The PDK used here is ASAP7 with modified .lib files: the timing, capacitance and power values were changed, while the .lef, .gds and wire RC files are unchanged. All results below are for the modified .lib, and differ from what the original PDK gives.

--- src/rtl/spi_flash_arbiter.sv ---
// Purpose : shares one SPI flash between a 16-bit instruction-fetch requester and an 8-bit data-read
//           requester. Round-robin grant, then one complete SPI mode-0 read transaction per grant.
// Latency : ready pulses N*2*CLK_DIV+1 cycles after the grant cycle (N = 48/40 bits, 56/48 with FAST_READ_EN).
// Backpressure: req/ready handshake. Requests are held until ready. Requests are ignored while busy.
//
// Ports:
//   clk, rst                 clock, synchronous active-high reset
//   if_req/if_addr           fetch request (held until if_ready), byte address
//   if_ready/if_data         one-cycle completion pulse; 16-bit result, first flash byte in [15:8]
//   dr_req/dr_addr           data-read request (same handshake), byte address
//   dr_ready/dr_data         one-cycle completion pulse; 8-bit result
//   busy                     high whenever the FSM is not idle
//   spi_cs/spi_sclk          chip select (active-low), SPI clock (idle low)
//   spi_io0_o/spi_io0_oe     MOSI and its drive enable (driven during command and address only)
//   spi_io1_i                MISO
// Build option: define FAST_READ_EN for opcode 0x0B with 8 dummy SCLK cycles after the address.
//   When it is undefined, plain READ 0x03 is used.

module spi_flash_arbiter #(
    parameter int ADDR_W      = 16,
    parameter int CLK_DIV     = 2,
    parameter int CS_HIGH_CYC = 4
) (
    input  logic              clk,
    input  logic              rst,
    input  logic              if_req,
    input  logic [ADDR_W-1:0] if_addr,
    output logic              if_ready,
    output logic [15:0]       if_data,
    input  logic              dr_req,
    input  logic [ADDR_W-1:0] dr_addr,
    output logic              dr_ready,
    output logic [7:0]        dr_data,
    output logic              busy,
    output logic              spi_cs,
    output logic              spi_sclk,
    output logic              spi_io0_o,
    output logic              spi_io0_oe,
    input  logic              spi_io1_i
);

`ifdef FAST_READ_EN
    localparam logic [7:0] OPCODE    = 8'h0B;
    localparam bit         HAS_DUMMY = 1'b1;
`else
    localparam logic [7:0] OPCODE    = 8'h03;
    localparam bit         HAS_DUMMY = 1'b0;
`endif

    localparam int CYC_W = $clog2(2 * CLK_DIV);
    localparam int GAP_W = $clog2(CS_HIGH_CYC + 1);

    typedef enum logic [2:0] {
        S_IDLE,
        S_CMD,
        S_ADDR,
        S_DUMMY,
        S_DATA,
        S_GAP
    } state_t;

    state_t            state_q, state_d;
    logic [CYC_W-1:0]  cyc_q, cyc_d;          // position inside the current bit
    logic [4:0]        bit_q, bit_d;          // bit index inside the current phase
    logic [4:0]        last_bit;
    logic [GAP_W-1:0]  gap_q, gap_d;
    logic [31:0]       tx_q, tx_d;            // {opcode, 24-bit address}, MSB on the wire
    logic [15:0]       rx_q, rx_d, rx_shift;
    logic              fetch_q, fetch_d;      // current grant belongs to fetch
    logic              last_if_q, last_if_d;  // most recent grant went to fetch
    logic              grant_if;
    logic              cs_q, cs_d, sclk_q, sclk_d, oe_q, oe_d, busy_q, busy_d;
    logic              if_rdy_q, if_rdy_d, dr_rdy_q, dr_rdy_d;
    logic [15:0]       if_data_q, if_data_d;
    logic [7:0]        dr_data_q, dr_data_d;

    always_comb begin
        state_d   = state_q;
        cyc_d     = cyc_q;
        bit_d     = bit_q;
        gap_d     = gap_q;
        tx_d      = tx_q;
        rx_d      = rx_q;
        fetch_d   = fetch_q;
        last_if_d = last_if_q;
        cs_d      = cs_q;
        sclk_d    = sclk_q;
        oe_d      = oe_q;
        if_rdy_d  = 1'b0;
        dr_rdy_d  = 1'b0;
        if_data_d = if_data_q;
        dr_data_d = dr_data_q;
        grant_if  = 1'b0;
        rx_shift  = rx_q;

        case (state_q)
            S_CMD:   last_bit = 5'd7;
            S_ADDR:  last_bit = 5'd23;
            S_DUMMY: last_bit = 5'd7;
            S_DATA:  last_bit = fetch_q ? 5'd15 : 5'd7;
            default: last_bit = 5'd0;
        endcase

        // MISO is captured in the first cycle of the SCLK high half.
        if (state_q == S_DATA && cyc_q == CYC_W'(CLK_DIV)) begin
            rx_shift = {rx_q[14:0], spi_io1_i};
        end

        case (state_q)
            S_IDLE: begin
                if (if_req || dr_req) begin
                    // On a tie, fetch wins unless it was the previous winner.
                    grant_if  = if_req && (!dr_req || !last_if_q);
                    fetch_d   = grant_if;
                    last_if_d = grant_if;
                    tx_d      = {OPCODE, 24'(grant_if ? if_addr : dr_addr)};
                    cyc_d     = '0;
                    bit_d     = '0;
                    rx_d      = '0;
                    cs_d      = 1'b0;
                    sclk_d    = 1'b0;
                    oe_d      = 1'b1;
                    state_d   = S_CMD;
                end
            end
            S_GAP: begin
                if (gap_q == GAP_W'(CS_HIGH_CYC - 1)) begin
                    state_d = S_IDLE;
                end else begin
                    gap_d = gap_q + 1'b1;
                end
            end
            default: begin
                rx_d = rx_shift;
                if (cyc_q == CYC_W'(2 * CLK_DIV - 1)) begin
                    // Bit boundary: SCLK falls and the next MOSI bit is presented.
                    cyc_d  = '0;
                    sclk_d = 1'b0;
                    tx_d   = {tx_q[30:0], 1'b0};
                    if (bit_q == last_bit) begin
                        bit_d = '0;
                        case (state_q)
                            S_CMD:   state_d = S_ADDR;
                            S_ADDR:  state_d = HAS_DUMMY ? S_DUMMY : S_DATA;
                            S_DUMMY: state_d = S_DATA;
                            default: state_d = S_GAP;
                        endcase
                    end else begin
                        bit_d = bit_q + 5'd1;
                    end
                    oe_d = (state_d == S_CMD) || (state_d == S_ADDR);
                    if (state_d == S_GAP) begin
                        cs_d  = 1'b1;
                        gap_d = '0;
                        if (fetch_q) begin
                            if_rdy_d  = 1'b1;
                            if_data_d = rx_shift;
                        end else begin
                            dr_rdy_d  = 1'b1;
                            dr_data_d = rx_shift[7:0];
                        end
                    end
                end else begin
                    cyc_d  = cyc_q + 1'b1;
                    sclk_d = (cyc_q >= CYC_W'(CLK_DIV - 1));
                end
            end
        endcase

        busy_d = (state_d != S_IDLE);
    end

    always_ff @(posedge clk) begin
        if (rst) begin
            state_q   <= S_IDLE;
            cyc_q     <= '0;
            bit_q     <= '0;
            gap_q     <= '0;
            tx_q      <= '0;
            rx_q      <= '0;
            fetch_q   <= 1'b0;
            last_if_q <= 1'b0;
            cs_q      <= 1'b1;
            sclk_q    <= 1'b0;
            oe_q      <= 1'b0;
            busy_q    <= 1'b0;
            if_rdy_q  <= 1'b0;
            dr_rdy_q  <= 1'b0;
            if_data_q <= '0;
            dr_data_q <= '0;
        end else begin
            state_q   <= state_d;
            cyc_q     <= cyc_d;
            bit_q     <= bit_d;
            gap_q     <= gap_d;
            tx_q      <= tx_d;
            rx_q      <= rx_d;
            fetch_q   <= fetch_d;
            last_if_q <= last_if_d;
            cs_q      <= cs_d;
            sclk_q    <= sclk_d;
            oe_q      <= oe_d;
            busy_q    <= busy_d;
            if_rdy_q  <= if_rdy_d;
            dr_rdy_q  <= dr_rdy_d;
            if_data_q <= if_data_d;
            dr_data_q <= dr_data_d;
        end
    end

    assign if_ready   = if_rdy_q;
    assign if_data    = if_data_q;
    assign dr_ready   = dr_rdy_q;
    assign dr_data    = dr_data_q;
    assign busy       = busy_q;
    assign spi_cs     = cs_q;
    assign spi_sclk   = sclk_q;
    assign spi_io0_oe = oe_q;
    // Gated by the enable so MOSI rests at 0 whenever it is not driven.
    assign spi_io0_o  = oe_q & tx_q[31];

endmodule

--- config.mk ---
export PLATFORM = asap7
export DESIGN_NAME = spi_flash_arbiter
export DESIGN_NICKNAME = d
export VERILOG_FILES = /design/src/rtl/spi_flash_arbiter.sv
export SDC_FILE = /design/constraint.sdc
export NUM_CORES = 1
export LEC_CHECK = 0
export ABC_CLOCK_PERIOD_IN_PS = 630
export BUFFER_PORTS_ARGS = -buffer_cell BUFx4_ASAP7_75t_R
export CORE_ASPECT_RATIO = 0.75
export CORE_UTILIZATION = 50
export CORNER = WC
export CTS_CLUSTER_SIZE = 8
export DETAILED_ROUTE_END_ITERATION = 10
export PLACE_DENSITY_LB_ADDON = 0.08
export SLEW_MARGIN = 5
export SYNTH_ARGS = -nofsm -noshare
export SYNTH_HDL_FRONTEND = slang
export SYNTH_SLANG_ARGS = --single-unit
export WC_NLDM_LIB_FILES = /design/modified/asap7sc7p5t_AO_RVT_SS_nldm_211120.lib /design/modified/asap7sc7p5t_INVBUF_RVT_SS_nldm_220122.lib /design/modified/asap7sc7p5t_OA_RVT_SS_nldm_211120.lib /design/modified/asap7sc7p5t_SIMPLE_RVT_SS_nldm_211120.lib /design/modified/asap7sc7p5t_SEQ_RVT_SS_nldm_220123.lib
--- constraint.sdc ---
# times in ps, capacitances in fF
create_clock -name clk -period 630 [get_ports clk]
set_input_delay 126 -clock clk [delete_from_list [all_inputs] [get_ports clk]]
set_output_delay 126 -clock clk [all_outputs]
set_load 1 [all_outputs]
--- asap7_excerpts/config.mk ---
# From asap7/config.mk (excerpt)
# The design's config.mk overrides what is set with ?=.
export DONT_USE_CELLS          = *x1p*_ASAP7* *xp*_ASAP7*
export DONT_USE_CELLS          += SDF* ICG*
export MIN_ROUTING_LAYER       ?= M2
export MIN_CLK_ROUTING_LAYER   ?= M4
export MAX_ROUTING_LAYER       ?= M7
--- asap7_excerpts/tech.lef ---
# From asap7/lef/asap7_tech_1x_201209.lef (excerpt)
LAYER M2
  TYPE ROUTING ;
  DIRECTION HORIZONTAL ;
  WIDTH 0.018 ;
  PITCH 0.045 0.036 ;
END M2
LAYER M3
  TYPE ROUTING ;
  DIRECTION VERTICAL ;
  PITCH 0.036 ;
  WIDTH 0.018 ;
END M3
LAYER M4
  TYPE ROUTING ;
  DIRECTION HORIZONTAL ;
  PITCH 0.048 ;
  WIDTH 0.024 ;
END M4
LAYER M5
  TYPE ROUTING ;
  DIRECTION VERTICAL ;
  PITCH 0.048 ;
  WIDTH 0.024 ;
END M5
LAYER M6
  TYPE ROUTING ;
  DIRECTION HORIZONTAL ;
  PITCH 0.064 ;
  WIDTH 0.032 ;
END M6
LAYER M7
  TYPE ROUTING ;
  DIRECTION VERTICAL ;
  PITCH 0.064 ;
  WIDTH 0.032 ;
  TYPE ROUTING ;
  DIRECTION VERTICAL ;
END M7
# From asap7/lef/asap7sc7p5t_28_R_1x_220121a.lef (excerpt)
SITE asap7sc7p5t
  CLASS CORE ;
  SIZE 0.054 BY 0.270 ;
END asap7sc7p5t
--- asap7_excerpts/setRC.tcl ---
# From asap7/setRC.tcl (excerpt)
# kohm/um and fF/um, for estimates until the routed wires are extracted.
set_layer_rc -layer M2 -resistance 4.62311E-02 -capacitance 1.84542E-01
set_layer_rc -layer M3 -resistance 3.63251E-02 -capacitance 1.53955E-01
set_layer_rc -layer M4 -resistance 2.03083E-02 -capacitance 1.89434E-01
set_layer_rc -layer M5 -resistance 1.93005E-02 -capacitance 1.71593E-01
set_layer_rc -layer M6 -resistance 1.18619E-02 -capacitance 1.76146E-01
set_layer_rc -layer M7 -resistance 1.25311E-02 -capacitance 1.47030E-01
set_wire_rc -signal -resistance 3.23151E-02 -capacitance 1.73323E-01
set_wire_rc -clock -resistance 5.13971E-02 -capacitance 1.44549E-01
--- asap7_excerpts/modified/cells.lib ---
/* Modified .lib (not the original ASAP7 values) */
/* An excerpt, not the whole library; the values are the modified ones that the flow read. Cells:
   for some kinds of gate, the type with the most total area after synthesis (run 1). It also covers
   part of the worst setup path after layout (run 1). Some of that path's arcs have their delay
   table, with only the index points near the path's slews and loads. Of an arc's conditions, only
   those that set its delay on the path are kept. Further tables are examples, with their first few
   index points only. Units and nominal conditions, the same in each file, are given once. Other
   cells, attributes and tables are omitted. */
/* /design/modified/asap7sc7p5t_AO_RVT_SS_nldm_211120.lib (modified) */
library (asap7sc7p5t_AO_RVT_SS_nldm_211120) {
  delay_model : table_lookup;
  capacitive_load_unit (1,ff);
  leakage_power_unit : "1pW";
  time_unit : "1ps";
  voltage_unit : "1V";
  nom_voltage : 0.63;
  lu_table_template (delay_template_7x7_x1) {
    variable_1 : input_net_transition;
    variable_2 : total_output_net_capacitance;
  }
  cell (AO21x1_ASAP7_75t_R) {
    area : 0.08748;
    leakage_power () {
      value : 1723.22;
    }
    pin (Y) {
      direction : output;
      function : "(A1 * A2) + (B)";
      timing () {
        related_pin : "A1";
        timing_sense : positive_unate;
        timing_type : combinational;
        cell_rise (delay_template_7x7_x1) {
          index_1 ("5, 10, 20");
          index_2 ("0.72, 1.44");
          values ( \
            "25.5116, 30.9403", \
            "26.8171, 32.249", \
            "29.3421, 34.7386" \
          );
        }
      }
    }
    pin (A1) {
      direction : input;
      capacitance : 0.349864;
    }
    pin (A2) {
      direction : input;
      capacitance : 0.359211;
    }
    pin (B) {
      direction : input;
      capacitance : 0.359816;
    }
  }
}
/* /design/modified/asap7sc7p5t_INVBUF_RVT_SS_nldm_220122.lib (modified) */
library (asap7sc7p5t_INVBUF_RVT_SS_nldm_211120) {
  lu_table_template (delay_template_7x7_x1) {
    variable_1 : input_net_transition;
    variable_2 : total_output_net_capacitance;
  }
  cell (BUFx2_ASAP7_75t_R) {
    area : 0.0729;
    leakage_power () {
      value : 2055.63;
    }
    pin (Y) {
      direction : output;
      function : "A";
      timing () {
        related_pin : "A";
        timing_sense : positive_unate;
        timing_type : combinational;
        cell_rise (delay_template_7x7_x1) {
          index_1 ("5, 10, 20");
          index_2 ("1.44, 2.88, 5.76");
          values ( \
            "31.7292, 38.6162, 51.175", \
            "34.1955, 41.1133, 53.5428", \
            "38.8661, 45.7215, 58.2919" \
          );
        }
      }
    }
    pin (A) {
      direction : input;
      capacitance : 0.450785;
    }
  }
  cell (INVx1_ASAP7_75t_R) {
    area : 0.04374;
    leakage_power () {
      value : 558.655;
    }
    pin (Y) {
      direction : output;
      function : "!A";
      timing () {
        related_pin : "A";
        timing_sense : negative_unate;
        timing_type : combinational;
        cell_rise (delay_template_7x7_x1) {
          index_1 ("5, 10, 20");
          index_2 ("0.72, 1.44");
          values ( \
            "9.93603, 14.6233", \
            "11.7055, 16.4251", \
            "15.21, 20.0288" \
          );
        }
      }
    }
    pin (A) {
      direction : input;
      capacitance : 0.491951;
    }
  }
}
/* /design/modified/asap7sc7p5t_OA_RVT_SS_nldm_211120.lib (modified) */
library (asap7sc7p5t_OA_RVT_SS_nldm_211120) {
  lu_table_template (delay_template_7x7_x1) {
    variable_1 : input_net_transition;
    variable_2 : total_output_net_capacitance;
  }
  power_lut_template (power_template_7x7_x1) {
    variable_1 : input_transition_time;
    variable_2 : total_output_net_capacitance;
  }
  cell (OA21x2_ASAP7_75t_R) {
    area : 0.10206;
    pin (Y) {
      direction : output;
      function : "(A1 * B) + (A2 * B)";
      timing () {
        related_pin : "A2";
        timing_sense : positive_unate;
        timing_type : combinational;
        cell_fall (delay_template_7x7_x1) {
          index_1 ("40, 80, 160");
          index_2 ("1.44, 2.88");
          values ( \
            "37.6239, 41.8947", \
            "46.0319, 50.4632", \
            "57.1303, 61.8346" \
          );
        }
      }
    }
    pin (A1) {
      direction : input;
      capacitance : 0.374494;
    }
    pin (A2) {
      direction : input;
      capacitance : 0.396335;
    }
    pin (B) {
      direction : input;
      capacitance : 0.388074;
    }
  }
  cell (OAI22x1_ASAP7_75t_R) {
    area : 0.1458;
    leakage_power () {
      value : 2553.68;
    }
    pin (Y) {
      direction : output;
      function : "(!A1 * !A2) + (!B1 * !B2)";
      internal_power () {
        related_pin : "B2";
        when : "(!A1 * A2 * !B1)";
        rise_power (power_template_7x7_x1) {
          index_1 ("5, 10");
          index_2 ("0.72, 1.44");
          values ( \
            "0.352709, 0.353826", \
            "0.348408, 0.348979" \
          );
        }
      }
    }
    pin (A1) {
      direction : input;
      capacitance : 0.720052;
    }
    pin (A2) {
      direction : input;
      capacitance : 0.821097;
    }
    pin (B1) {
      direction : input;
      capacitance : 0.657127;
    }
    pin (B2) {
      direction : input;
      capacitance : 0.758083;
    }
  }
}
/* /design/modified/asap7sc7p5t_SIMPLE_RVT_SS_nldm_211120.lib (modified) */
library (asap7sc7p5t_SIMPLE_RVT_SS_nldm_211120) {
  lu_table_template (delay_template_7x7_x1) {
    variable_1 : input_net_transition;
    variable_2 : total_output_net_capacitance;
  }
  power_lut_template (power_template_7x7_x1) {
    variable_1 : input_transition_time;
    variable_2 : total_output_net_capacitance;
  }
  cell (AND2x2_ASAP7_75t_R) {
    area : 0.08748;
    leakage_power () {
      value : 2190.71;
    }
    pin (Y) {
      direction : output;
      function : "(A * B)";
      timing () {
        related_pin : "B";
        timing_sense : positive_unate;
        timing_type : combinational;
        cell_rise (delay_template_7x7_x1) {
          index_1 ("80, 160");
          index_2 ("1.44, 2.88");
          values ( \
            "43.5317, 48.7607", \
            "54.9326, 60.3729" \
          );
        }
      }
      internal_power () {
        related_pin : "B";
        rise_power (power_template_7x7_x1) {
          index_1 ("5, 10");
          index_2 ("1.44, 2.88, 5.76");
          values ( \
            "0.151344, 0.157939, 0.163795", \
            "0.149494, 0.155651, 0.161668" \
          );
        }
      }
    }
    pin (A) {
      direction : input;
      capacitance : 0.380372;
    }
    pin (B) {
      direction : input;
      capacitance : 0.41683;
    }
  }
  cell (NAND2x1_ASAP7_75t_R) {
    area : 0.08748;
    leakage_power () {
      value : 1040.3;
    }
    pin (Y) {
      direction : output;
      function : "(!A) + (!B)";
      timing () {
        related_pin : "A";
        timing_sense : negative_unate;
        timing_type : combinational;
        cell_rise (delay_template_7x7_x1) {
          index_1 ("5, 10, 20");
          index_2 ("0.72, 1.44");
          values ( \
            "18.8702, 24.8537", \
            "20.943, 26.9779", \
            "25.4027, 31.401" \
          );
        }
      }
    }
    pin (A) {
      direction : input;
      capacitance : 0.887903;
    }
    pin (B) {
      direction : input;
      capacitance : 0.887466;
    }
  }
  cell (NOR2x1_ASAP7_75t_R) {
    area : 0.08748;
    leakage_power () {
      value : 1136.13;
    }
    pin (Y) {
      direction : output;
      function : "(!A * !B)";
      timing () {
        related_pin : "A";
        timing_sense : negative_unate;
        timing_type : combinational;
        cell_fall (delay_template_7x7_x1) {
          index_1 ("80, 160, 320");
          index_2 ("0.72, 1.44");
          values ( \
            "43.9861, 52.4889", \
            "61.1798, 72.9117", \
            "86.3565, 102.222" \
          );
        }
      }
    }
    pin (A) {
      direction : input;
      capacitance : 0.629937;
    }
    pin (B) {
      direction : input;
      capacitance : 0.640288;
    }
  }
  cell (OR3x1_ASAP7_75t_R) {
    area : 0.08748;
    leakage_power () {
      value : 889.288;
    }
    pin (Y) {
      direction : output;
      function : "(A) + (B) + (C)";
    }
    pin (A) {
      direction : input;
      capacitance : 0.477786;
    }
    pin (B) {
      direction : input;
      capacitance : 0.444486;
    }
    pin (C) {
      direction : input;
      capacitance : 0.444939;
    }
  }
  cell (OR5x1_ASAP7_75t_R) {
    area : 0.11664;
    pin (Y) {
      direction : output;
      function : "(A) + (B) + (C) + (D) + (E)";
      timing () {
        related_pin : "C";
        timing_sense : positive_unate;
        timing_type : combinational;
        cell_rise (delay_template_7x7_x1) {
          index_1 ("40, 80");
          index_2 ("11.52, 23.04");
          values ( \
            "86.2119, 144.437", \
            "95.0449, 153.282" \
          );
        }
      }
    }
    pin (A) {
      direction : input;
      capacitance : 0.42026;
    }
    pin (B) {
      direction : input;
      capacitance : 0.378223;
    }
    pin (C) {
      direction : input;
      capacitance : 0.376879;
    }
    pin (D) {
      direction : input;
      capacitance : 0.377992;
    }
    pin (E) {
      direction : input;
      capacitance : 0.410353;
    }
  }
  cell (XNOR2x2_ASAP7_75t_R) {
    area : 0.16038;
    leakage_power () {
      value : 3378.36;
    }
    pin (Y) {
      direction : output;
      function : "(A * B) + (!A * !B)";
      timing () {
        related_pin : "B";
        timing_sense : negative_unate;
        timing_type : combinational;
        when : "!A";
        cell_fall (delay_template_7x7_x1) {
          index_1 ("10, 20, 40");
          index_2 ("1.44, 2.88, 5.76");
          values ( \
            "69.3407, 76.689, 88.5192", \
            "73.2965, 80.6298, 92.4777", \
            "80.3887, 87.7341, 99.5707" \
          );
        }
      }
    }
    pin (A) {
      direction : input;
      capacitance : 0.640556;
    }
    pin (B) {
      direction : input;
      capacitance : 0.609742;
    }
  }
}
/* /design/modified/asap7sc7p5t_SEQ_RVT_SS_nldm_220123.lib (modified) */
library (asap7sc7p5t_SEQ_RVT_SS_nldm_220123) {
  lu_table_template (delay_template_7x7) {
    variable_1 : input_net_transition;
    variable_2 : total_output_net_capacitance;
  }
  power_lut_template (passive_power_template_7x1) {
    variable_1 : input_transition_time;
  }
  cell (DFFHQNx1_ASAP7_75t_R) {
    area : 0.2916;
    leakage_power () {
      value : 1668.57;
    }
    pin (QN) {
      direction : output;
      function : "IQN";
      timing () {
        related_pin : "CLK";
        timing_sense : non_unate;
        timing_type : rising_edge;
        cell_rise (delay_template_7x7) {
          index_1 ("20, 40, 80");
          index_2 ("5.76, 11.52");
          values ( \
            "91.3564, 121.372", \
            "96.7237, 126.743", \
            "104.912, 134.924" \
          );
        }
      }
    }
    pin (CLK) {
      direction : input;
      capacitance : 0.30818;
      internal_power () {
        when : "(!D * !QN)";
        fall_power (passive_power_template_7x1) {
          index_1 ("5, 10");
          values ( \
            "0.586693, 0.583959" \
          );
        }
      }
    }
    pin (D) {
      direction : input;
      capacitance : 0.362061;
    }
    ff (IQN,IQNN) {
      clocked_on : "CLK";
      next_state : "!D";
    }
  }
}
# results with the modified .lib
The excerpt's cells in the synthesized netlist (run 1) --
Instances and area:
- DFFHQNx1 | number 91, area of all instances 26.536 µm²
- AND2x2 | number 63, area of all instances 5.511 µm²
- OAI22x1 | number 34, area of all instances 4.957 µm²
- OA21x2 | number 39, area of all instances 3.980 µm²
- NAND2x1 | number 35, area of all instances 3.062 µm²
- BUFx2 | number 41, area of all instances 2.989 µm²
- INVx1 | number 64, area of all instances 2.799 µm²
- NOR2x1 | number 29, area of all instances 2.537 µm²
- AO21x1 | number 26, area of all instances 2.274 µm²
- OR3x1 | number 12, area of all instances 1.050 µm²
- OR5x1 | number 4, area of all instances 0.467 µm²
- XNOR2x2 | number 1, area of all instances 0.160 µm²
- types not in the excerpt (20) | number 124, area of all instances 15.236 µm²
- all cells | number 563, area of all instances 71.559 µm²

Cell delays on the worst setup path of the routed design (run 1) --
With extracted wires. A load is pins plus wire; the timer also models wire resistance, so a delay can differ from the table's value at that load.
Launch: path kind register to register, launch clock arrival 122.2 ps
Arcs:
- DFFHQNx1 | arc CLK to QN, edge in and out rise to rise, wire delay to the input 0.0 ps, input transition 48.3 ps, fanout 16, load capacitance 9.63 fF, cell delay 118.1 ps
- AND2x2 | arc B to Y, edge in and out rise to rise, wire delay to the input 1.1 ps, input transition 123.5 ps, fanout 2, load capacitance 1.70 fF, cell delay 50.7 ps
- XNOR2x2 | arc B to Y, edge in and out rise to fall, wire delay to the input 0.1 ps, input transition 21.4 ps, fanout 4, load capacitance 2.59 fF, cell delay 79.6 ps
- NOR2x1 | arc A to Y, edge in and out fall to rise, wire delay to the input 0.2 ps, input transition 35.1 ps, fanout 4, load capacitance 2.08 fF, cell delay 41.8 ps
- OR5x1 | arc C to Y, edge in and out rise to rise, wire delay to the input 0.2 ps, input transition 52.4 ps, fanout 33, load capacitance 21.37 fF, cell delay 134.5 ps
- NOR2x1 | arc A to Y, edge in and out rise to fall, wire delay to the input 9.0 ps, input transition 261.7 ps, fanout 1, load capacitance 0.47 fF, cell delay 72.2 ps
- OA21x2 | arc A2 to Y, edge in and out fall to fall, wire delay to the input 0.0 ps, input transition 73.6 ps, fanout 1, load capacitance 0.42 fF, cell delay 41.6 ps
At the end point: arrival time 671.4 ps, data required time 751.4 ps, path slack 80.0 ps

# results with the modified .lib
==> metrics.md, run 1 <==
| Metric | Value |
|---|---|
| Result of the run | completed |
| Die X | about 16 um |
| Post-DRT Antenna Nets | 0 |
| Commonest non-fill, non-tap cell in the layout | DFFHQNx1 |
| Vias in the first global route | between 4k and 5k |
| Gr usage total | around 7.3% |
| Setup_tns | 0 ps |
| Minimum clock period | approximately 550 ps |
| Final cell count without fillers | 650 |
| CTS tree | done |
| Max Slew Vio Count | 0 |
| Synthesized net count | 600 |
| Via-per-instance ratio | 6.93 |
| Insertion delay to the later sink of the worst-skew pair | between 100 and 150 ps |
| Die footprint | 195 um^2 |
| Post-Syn Instances | between 500 and 600 |
| Design Area, Final | about 76 um^2 |
| Routability cong. | ~0.55 |
| Row count | 38 |
| Final nets | between 600 and 700 |
| Initial core utilization | between 50% and 60% |
| First-pass GRT wire length | ~1900 um |
| Startpoint types | flip-flop |
| Cells along the critical path | AND2x2, XNOR2x2, NOR2x1, OR5x1, NOR2x1, OA21x2 |
| Worst hold slack | between 50 and 60 ps |
| DR DRC count | 0 |
| DR WL/cell | 1.78 um |
| Max stage delay on crit path | ~130 ps |
| Vias | approximately 4.5k |
| GRT overflow | 0 |
| Reg clk slew, reported paths | between 50 and 60 ps |
| Max Cap Violations | 0 |
| Total Power | roughly 0.0003 W |
| Total CTS buffers | 9 |
| Fill count | ~740 |
| Diode count | 0 |
| # port buffers | 67 |
| Setup Buffers After CTS | 0 |
| Critical setup path kind | flip-flop to flip-flop |
| Hpwl dp | a little over 800 um |
| Final hold vios | 0 |
| Switching Fraction | 22.0% |
| Clk sinks | a little over 90 |
| H-Tree Depth | 3 |
| Clock share of power | 22.9% |
| Core area | approximately 140 um^2 |
| Final Skew | approximately 8.5 ps |
| Crit end category | flip-flop |
| Drt first pass iters | 2 |
| CTS Hold Bufs | 0 |
| Placed cells | 634 |
| RSZ-0062 raised after global routing | no |
| CTS-repair resized insts | 0 |
| F_max | between 1500 and 2000 MHz |
| Routed WL | 1160 um |
| Most frequent CP cell | NOR2x1 |
| Slowest CP cell | OR5x1 |
| Seq/Total Area, Yosys | a little under two fifths |
| Area leader, netlist | DFFHQNx1 |
| Drt first-iter violations | approximately 110 |
| Leak | roughly 900 nW |
| Pwr per Cell Area | 4050 nW/um^2 |
| Part of the power in registers | just over 60% |
| Cell area after synthesis | 71.6 um^2 |
| VDD IR max | approximately 1.3 mV |
| Synth Area per Inst | 0.127 um^2 |
| Worst-Margin Slew | 262 ps |
| Cell Area, Placed | approximately 74 um^2 |
| Synth top area share | around 37% |
| Synth cell types | 32 |
| Warnings, synthesis | 1 |
| Final Setup Violations | 0 |
| Combinational power share | around 15% |
| Critical path fanouts, max | 33 |
| Internal | roughly 0.00024 W |
| Area contributors post-synth | DFFHQNx1 37%, AND2x2 7.7%, OAI22x1 6.9%, OA21x2 5.6%, OA211x2 5.5% |
| Area growth syn-to-layout | 6.48% |
| Period utilization | just under 90% |
| Hold Path Class | flip-flop to flip-flop |
| CTS root buf | BUFx4 |
| # IOs | 68 |
| Leading cell types in the layout, fill and taps excluded | 91 x DFFHQNx1, 76 x BUFx4, 63 x INVx1, 63 x AND2x2, 39 x OA21x2 |
| Clock Tree Buf Depth | 2 |
| Vert. Die Dim | between 10 and 15 um |
| Critical Path RT | around 750 ps |
| CP arrival | 671 ps |
| Share of layout cells above drive strength 1 | approximately two fifths |
| Psw | a little under 0.00007 W |
| Largest net degree at the start of global routing | 41 |
| #FFs+latches synth | 91 |
| Worst slew margin | a little under a fifth |
[sequential cells by signal, summed over array words and instances (netlist names)]
register    flops
dr_data         8
rx_q           16
tx_q           32
if_data        16
gap_q           3
if_ready        1
spi_cs          1
busy            1
spi_io0_oe      1
state_q         3
last_if_q       1
bit_q           5
cyc_q           2
dr_ready        1
[power groups by stage]
stage / clock [W] / sequential, W / combinational, W
CTS: 0.0000726 / 0.000191 / 0.0000469
global route: 0.0000770 / 0.000192 / 0.0000495
detailed placement: 0 / 0.000199 / 0.0000467
global placement: 0 / 0.000199 / 0.0000462
finish: 0.0000706 / 0.000192 / 0.0000467
floorplan: 0 / 0.000198 / 0.0000426
[final cells by class]
class	count	area [um^2]	area share, %
Timing Repair Buffer	72	7.28	9.55
Clock inverter	7	1.55	2.03
Sequential cell	91	26.5	34.8
Multi-Input combinational cell	331	34.9	45.8
Clock buffer	9	0.919	1.21
Inverter	64	2.81	3.69
Tap cell	76	2.22	2.91
[per-stage QoR]
stage	util [%]	worst slack [ps]
6_report	53.9	80.0
5_1_grt	53.9	59.0
2_1_floorplan	-	180
3_3_place_gp	52.2	106
4_1_cts	53.9	85.7
3_5_place_dp	52.2	90.6
[layer usage]
| layer | wire length [um] | global-route usage (%) |
|---|---|---|
| M2 | 526 | 18.6 |
| M3 | 505 | 13.0 |
| M4 | 79 | 2.41 |
| M5 | 44 | 1.97 |
| M6 | 0 | 0 |
| M7 | 0 | 0 |
[worst max-delay path: cells and delay by family, from the launching register on]
kind / cells / cell delay [ps]
flip-flops: 1 / 118
AO/OA/AOI/OAI: 1 / 42
XOR/XNOR: 1 / 80
AND/OR/NAND/NOR: 4 / 299
[cell families after synthesis]
logic type | Yosys count | share of synthesized area, %
AND/OR/NAND/NOR | 167 | 21.4
XOR/XNOR | 1 | 0.224
buffers and inverters | 141 | 14.2
flip-flops | 91 | 37.1
AO/OA/AOI/OAI | 163 | 27.2
[Yosys cell counts]
cell type  number
NOR2x1         29
AND5x1          2
OR3x1          12
AOI22x1         1
BUFx3          17
AO211x2         1
OR4x1           1
AO21x1         26
DFFHQNx1       91
BUFx4f          1
OAI21x1         1
XNOR2x2         1
INVx1          64
BUFx2          41
BUFx6f         17
OA211x2        34
OAI22x1        34
OR2x2           4
AOI211x1       10
AND4x1          2
AO22x2          1
AND3x1         10
BUFx12f         1
AND2x2         63
AOI21x1        14
OR5x1           4
AO32x1          2
NAND2x1        35
OA21x2         39
AND5x2          1
NOR2x2          2
NOR3x1          2
[final timing paths]
kind,startpoint,end,slack [ps],depth (start not counted)
setup reg to reg,state_q[1],if_data[3],80,6
hold reg to reg,tx_q[27],tx_q[28],52,1
setup / recovery,state_q[1],if_data[3],80,6
hold / removal,tx_q[27],tx_q[28],52,1
Power figures use the tool's default switching activity.
==> run 2: changes to the inputs <==
ABC_AREA = 1   (was unset)
CORE_ASPECT_RATIO = 1.5   (was 0.75)
SKIP_CTS_REPAIR_TIMING = 1   (was unset)
# results with the modified .lib
==> run 2 against run 1 <==
  * Sequential share of layout area is 0.67 points lower
  * Clock skew increased by 1.6 ps
  * Cell count is 11% higher
  * Combinational power decreased by 8.6%
  * Critical path type unchanged
  * Sequential power shrank 4%
  * Largest cell class unchanged
  * Fmax grew 3.1%
  * Synthesized area is 0.14% lower
  * Synthesized cell count rose by 6.0%
  * Highest routed layer unchanged
  * Register-to-register slack better by 16 ps
  * Sequential cell count did not move
  * Via count about the same
==> metrics.md, run 2 <==
| Metric | Value |
|---|---|
| Max Cap Violations | 0 |
| Seq/Total Area, Yosys | 37.1% |
| Critical path fanouts, max | 25 |
| Cell Area, Placed | around 76 um^2 |
| Area leader, netlist | DFFHQNx1 |
| F_max | between 1500 and 2000 MHz |
| # IOs | between 60 and 70 |
| RSZ-0062 raised after global routing | no |
| Core area | about 140 um^2 |
| Top delay family on crit path | simple AND/OR/NAND/NOR gates |
| Vert. Die Dim | ~17 um |
| Largest net degree at the start of global routing | slightly above 40 |
| Hpwl dp | approximately 840 um |
| Clk sinks | 91 |
| Design Area, Final | about 78 um^2 |
| Cell area after synthesis | ~71 um^2 |
| Worst hold slack | around 55 ps |
| Startpoint types | flip-flop |
| Die footprint | 196 um^2 |
| Critical setup path kind | flip-flop to flip-flop |
| Share of layout cells above drive strength 1 | 27.3% |
| Worst slew margin | roughly a fifth |
| CTS tree | done |
| Warnings, synthesis | 1 |
| #FFs+latches synth | 91 |
| Drt first-iter violations | 62 |
| Routability cong. | 0.518 |
| Diode count | 0 |
| DR WL/cell | between 1.5 and 2 um |
| Critical path buffers and inverters | 3 |
| Vias | around 4.5k |
| # port buffers | 67 |
| Final Setup Violations | 0 |
| Biggest register | tx_q |
| Final hold vios | 0 |
| Crit end category | flip-flop |
| Count leader, synth | INVx1 |
| Dpl ws | around 100 ps |
| Synthesized net count | 634 |
| CTS root buf | BUFx4 |
| Area contributors post-synth | DFFHQNx1 37%, OAI21x1 8.5%, NOR2x1 7.7%, INVx1 6.2%, AO21x1 5.0% |
| Fin worst setup slack | roughly 96 ps |
| Routed WL | 1130 um |
| H-Tree Depth | 3 |
| Minimum clock period | about 530 ps |
| Drt first pass iters | 3 |
| Max FFs per register | 32 |
| Insertion delay to the later sink of the worst-skew pair | between 100 and 150 ps |
| Synth top area share | between 30% and 40% |
| Initial core utilization | about half |
| Row count | 53 |
| Synth cell types | 27 |
| Die X | approximately 12 um |
| Total CTS buffers | 9 |
| Commonest non-fill, non-tap cell in the layout | INVx1 |
| Leak | just under 900 nW |
| Prevailing post-synth register cell | DFFHQNx1 |
| VDD IR max | around 1.2 mV |
| Worst-Margin Slew | approximately 260 ps |
| Critical Path RT | about 730 ps |
| Reg clk slew, reported paths | 49 ps |
| Period utilization | a little over four fifths |
| Final Skew | a little over 10 ps |
| Via-per-instance ratio | just over 6 |
| Leading cell types in the layout, fill and taps excluded | 102 x INVx1, 91 x DFFHQNx1, 76 x BUFx4, 63 x NOR2x1, 52 x OAI21x1 |
| DR DRC count | 0 |
| GRT overflow | 0 |
| Post-Syn Instances | 597 |
| Clock Tree Buf Depth | 2 |
| Cells along the critical path | INVx1, OAI21x1, INVx1, OAI21x1, OAI21x1, OR3x1, INVx1, OAI21x1, NOR3x2, NOR2x1, OAI21x1 |
| Final nets | 650 |
| Area growth syn-to-layout | 8.71% |
| First-pass GRT wire length | 1970 um |
| CP arrival | 635 ps |
| Pwr per Cell Area | 3770 nW/um^2 |
| Max Slew Vio Count | 0 |
| Hold Path Class | flip-flop to flip-flop |
| Max stage delay on crit path | about 110 ps |
| Result of the run | completed |
| Most frequent CP cell | OAI21x1 |
| Vias in the first global route | 4601 |
| Synth top cells by count | 102 x INVx1, 91 x DFFHQNx1, 63 x NOR2x1, 52 x OAI21x1, 41 x AO21x1 |
| Setup_tns | 0 ps |
| Synth Area per Inst | around 0.12 um^2 |
| Post-DRT Antenna Nets | 0 |
| Synth async-reset ratio | 0% |
| Gr usage total | 7.46% |
| Slowest CP cell | NOR3x2 |
-- run 2: cell count changes after synthesis, sizes merged, moves of 9 or more --
cell / previous run / this run
AND2: 63 / 23
AOI211: 10 / 1
NOR2: 31 / 64
AO22: 1 / 22
OA211: 34 / 12
NAND2: 35 / 8
INV: 64 / 105
OAI22: 34 / 7
OAI21: 1 / 52
AO32: 2 / 15
OA21: 39 / 25
AO21: 26 / 41
AOI21: 14 / 27
-- run 2: power breakdown --
part           internal [W]  switching, W  total (W)
clock network     0.0000303     0.0000359  0.0000663
registers          0.000182    0.00000210   0.000184
logic             0.0000230     0.0000190  0.0000427
-- run 2: layout make-up --
type / instances / area (um^2)
fill: 808 / 61.4
multi-input combinational: 330 / 34.2
sequential: 91 / 26.5
timing repair buffer: 76 / 7.68
inverter: 105 / 4.65
tap: 106 / 3.09
clock buffer: 11 / 1.17
clock inverter: 5 / 0.394
-- run 2: worst paths after layout --
check,startpoint,endpoint,slack [ps],cells after the start
setup / recovery,state_q[0],spi_cs,96,11
hold reg to reg,tx_q[31],tx_q[31],55,1
setup reg to reg,state_q[0],spi_cs,96,11
hold / removal,tx_q[31],tx_q[31],55,1
-- run 2: worst reg2reg max path, stage delays in order (launching register included) --
cell      delay, ps
DFFHQNx1         90
INVx1            44
OAI21x1          33
INVx1            25
OAI21x1          19
OAI21x1          18
OR3x1            51
INVx1            22
OAI21x1          25
NOR3x2          112
NOR2x1           63
OAI21x1          15
-- run 2: through the flow --
step / total power, W / instances / util [%]
detailed placement: 0.000235 / 708 / 54.7
floorplan: 0.000231 / 597 / -
CTS: 0.000295 / 724 / 55.8
global route: 0.000301 / 724 / 55.8
finish: 0.000293 / 724 / 55.8
global placement: 0.000235 / 708 / 54.7
-- run 2: per-layer routing --
layer | track usage, % | wire, um | up-vias
M4 | 2.81 | 85 | 36
M7 | 0 | 0 | -
M3 | 16.4 | 601 | 159
M6 | 0 | 0 | 0
M2 | 14.7 | 414 | 2358
M1 | - | - | 1949
M5 | 2.16 | 30 | 0
-- run 2: kinds of logic (layout without fill, tap and decap cells) --
logic type	Yosys count	count (layout)	synth area share, %
DFF	91	91	37.1
AOI/OAI and AO/OA	202	202	31.6
and+or+nand+nor	128	128	16.2
buffers and inverters	176	197	15.1
==> run 3: changes to the inputs <==
ABC_CLOCK_PERIOD_IN_PS = 530   (was 630)
clock period = 530 ps   (was 630 ps; I/O delays follow)
# results with the modified .lib
==> run 3 against run 2 <==
  * Setup slack got worse by 64 ps
  * Largest power group unchanged
  * Non-clock buffer count is 3 higher
  * Power grew 20%
  * Combinational power increased by 19%
  * Cell area is 0.86% higher
==> metrics.md, run 3 (synthesis gave the netlist of run 2 again) <==
| Metric | Value |
|---|---|
| F_max | roughly 2000 MHz |
| CP arrival | ~600 ps |
| Worst-Margin Slew | approximately 170 ps |
| Leading cell types in the layout, fill and taps excluded | 101 x INVx1, 91 x DFFHQNx1, 76 x BUFx4, 63 x NOR2x1, 52 x OAI21x1 |
| CTS tree | done |
| Vias in the first global route | 4523 |
| Max Cap Violations | 0 |
| Clock Tree Buf Depth | 2 |
| Final cell count without fillers | 727 |
| WL M4 | around 75 um |
| Gr usage total | between 7 and 8% |
| Critical R2R Launch | state_q[0] |
| Crit Reg-Reg Endpoint | if_ready |
| CTS root buf | BUFx4 |
| # IOs | a little under 70 |
| Insertion delay to the later sink of the worst-skew pair | ~120 ps |
| Cell Area, Placed | around 76 um^2 |
| Final nets | roughly 650 |
| Diode count | 0 |
| Critical Path RT | 631 ps |
| Largest net degree at the start of global routing | 34 |
| Share of layout cells above drive strength 1 | 27.9% |
| Via-per-instance ratio | a little over 6 |
| Worst hold endpoint | tx_q[31] |
| Crit end category | flip-flop |
| Startpoint types | flip-flop |
| Drt first pass iters | 2 |
| Worst Reg-to-Reg Cells | 10 |
| Pwr per Cell Area | 4480 nW/um^2 |
| Biggest register | tx_q |
| Fill count | about 750 |
| Fin worst setup slack | around 32 ps |
| Worst Hold Launch | tx_q[31] |
| Reg clk slew, reported paths | about 46 ps |
| Placed cells | ~700 |
| Post-DRT Antenna Nets | 0 |
| Vias | approximately 4.5k |
| RSZ-0062 raised after global routing | no |
| VDD IR max | roughly 1.5 mV |
| Max FFs per register | 32 |
| Result of the run | completed |
| Hold Path Class | flip-flop to flip-flop |
| Row count | 53 |
| Final hold vios | 0 |
| Initial core utilization | about half |
| Period utilization | between 90% and 100% |
| Drt first-iter violations | 110 |
| Final Setup Violations | 0 |
| Setup_tns | 0 ps |
| Routed WL | 1130 um |
| Vert. Die Dim | 16.6 um |
| Design Area, Final | 78.4 um^2 |
| WHS Path Cells | 1 |
| DR DRC count | 0 |
| Core area | 139 um^2 |
| Worst slew margin | between 40% and 50% |
| Total Power | between 0.0003 and 0.0004 W |
| Routability cong. | just over 0.5 |
| Max Slew Vio Count | 0 |
| DR WL M3 | a little under 600 um |
| Hpwl dp | 849 um |
| Dpl ws | between 30 and 40 ps |
| # port buffers | 67 |
| DRT M2 WL | 429 um |
| Clk sinks | 91 |
| Final Skew | approximately 8.0 ps |
| Commonest non-fill, non-tap cell in the layout | INVx1 |
| Total CTS buffers | 9 |
| Minimum clock period | approximately 500 ps |
| Area growth syn-to-layout | 9.65% |
| First-pass GRT wire length | roughly 1900 um |
| Multi-input combinational cell area | 34.2 um^2 |
| DR WL/cell | approximately 1.6 um |
| H-Tree Depth | 3 |
| Leak | a little over 900 nW |
| Critical path fanouts, max | 17 |
| FF/Latch Area | approximately 27 um^2 |
| Critical setup path kind | flip-flop to flip-flop |
| R2R Setup Slk | 32 ps |
| Die X | about 12 um |
| Die footprint | 196 um^2 |
| GRT overflow | 0 |
run 3: changes by cell type in the layout (fill, tap and decap cells not counted), sizes merged:
| cell | delta |
|---|---|
| CKINVDC | +1 |
| BUF | +1 |
| INV | +1 |
run 3: worst max path at each step:
| stage | slack, ps | to | startpoint | cells past startpoint |
|---|---|---|---|---|
| after floorplan | 41 | spi_io0_oe | state_q[2] | 11 |
| after global placement | 32 | if_ready | state_q[1] | 10 |
| after detailed placement | 33 | dr_data[1] | state_q[1] | 12 |
| after CTS | 26 | dr_data[1] | state_q[1] | 12 |
| after global routing | 5 | if_data[10] | state_q[0] | 12 |
| final | 32 | if_ready | state_q[0] | 10 |
run 3: per-layer routing:
layer  GRT usage (%)  part of all wire (%)  vias to the layer above
M7                 0                     0                        -
M6                 0                     0                        0
M5              2.14                   2.8                        0
M4              2.92                   6.7                       33
M3              16.2                    53                      125
M2              14.8                    38                     2358
M1                 -                     -                     1955
run 3: power by group:
part | total, W | internal, W | switching (W)
Sequential | 0.000219 | 0.000216 | 0.00000254
Clock | 0.0000816 | 0.0000336 | 0.0000480
Combinational | 0.0000506 | 0.0000274 | 0.0000225
Total | 0.000351 | 0.000277 | 0.0000730
run 3: critical path: stages (launching register included):
cell      delay [ps]
DFFHQNx1          91
INVx1             43
OAI21x1           33
INVx1             26
OAI21x1           19
OAI21x1           18
OR3x1             52
INVx1             22
OAI21x1           27
OR4x1            107
NOR2x1            36
run 3: through the flow:
stage	hold slack, ps	util, %
final	55.0	56.3
after global routing	50.7	56.3
after CTS	55.5	56.3
after detailed placement	56.1	55.0
after global placement	55.8	55.0
after floorplan	53.2	-
run 3: final cells by class:
cell class / instances / share of cell area, %
flip-flops and latches: 91 / 33.9
inverters: 105 / 5.95
repair buffers: 79 / 10.3
well taps: 106 / 3.94
clock inverters: 7 / 1.17
clock buffers: 9 / 1.17
multi-input cells: 330 / 43.6
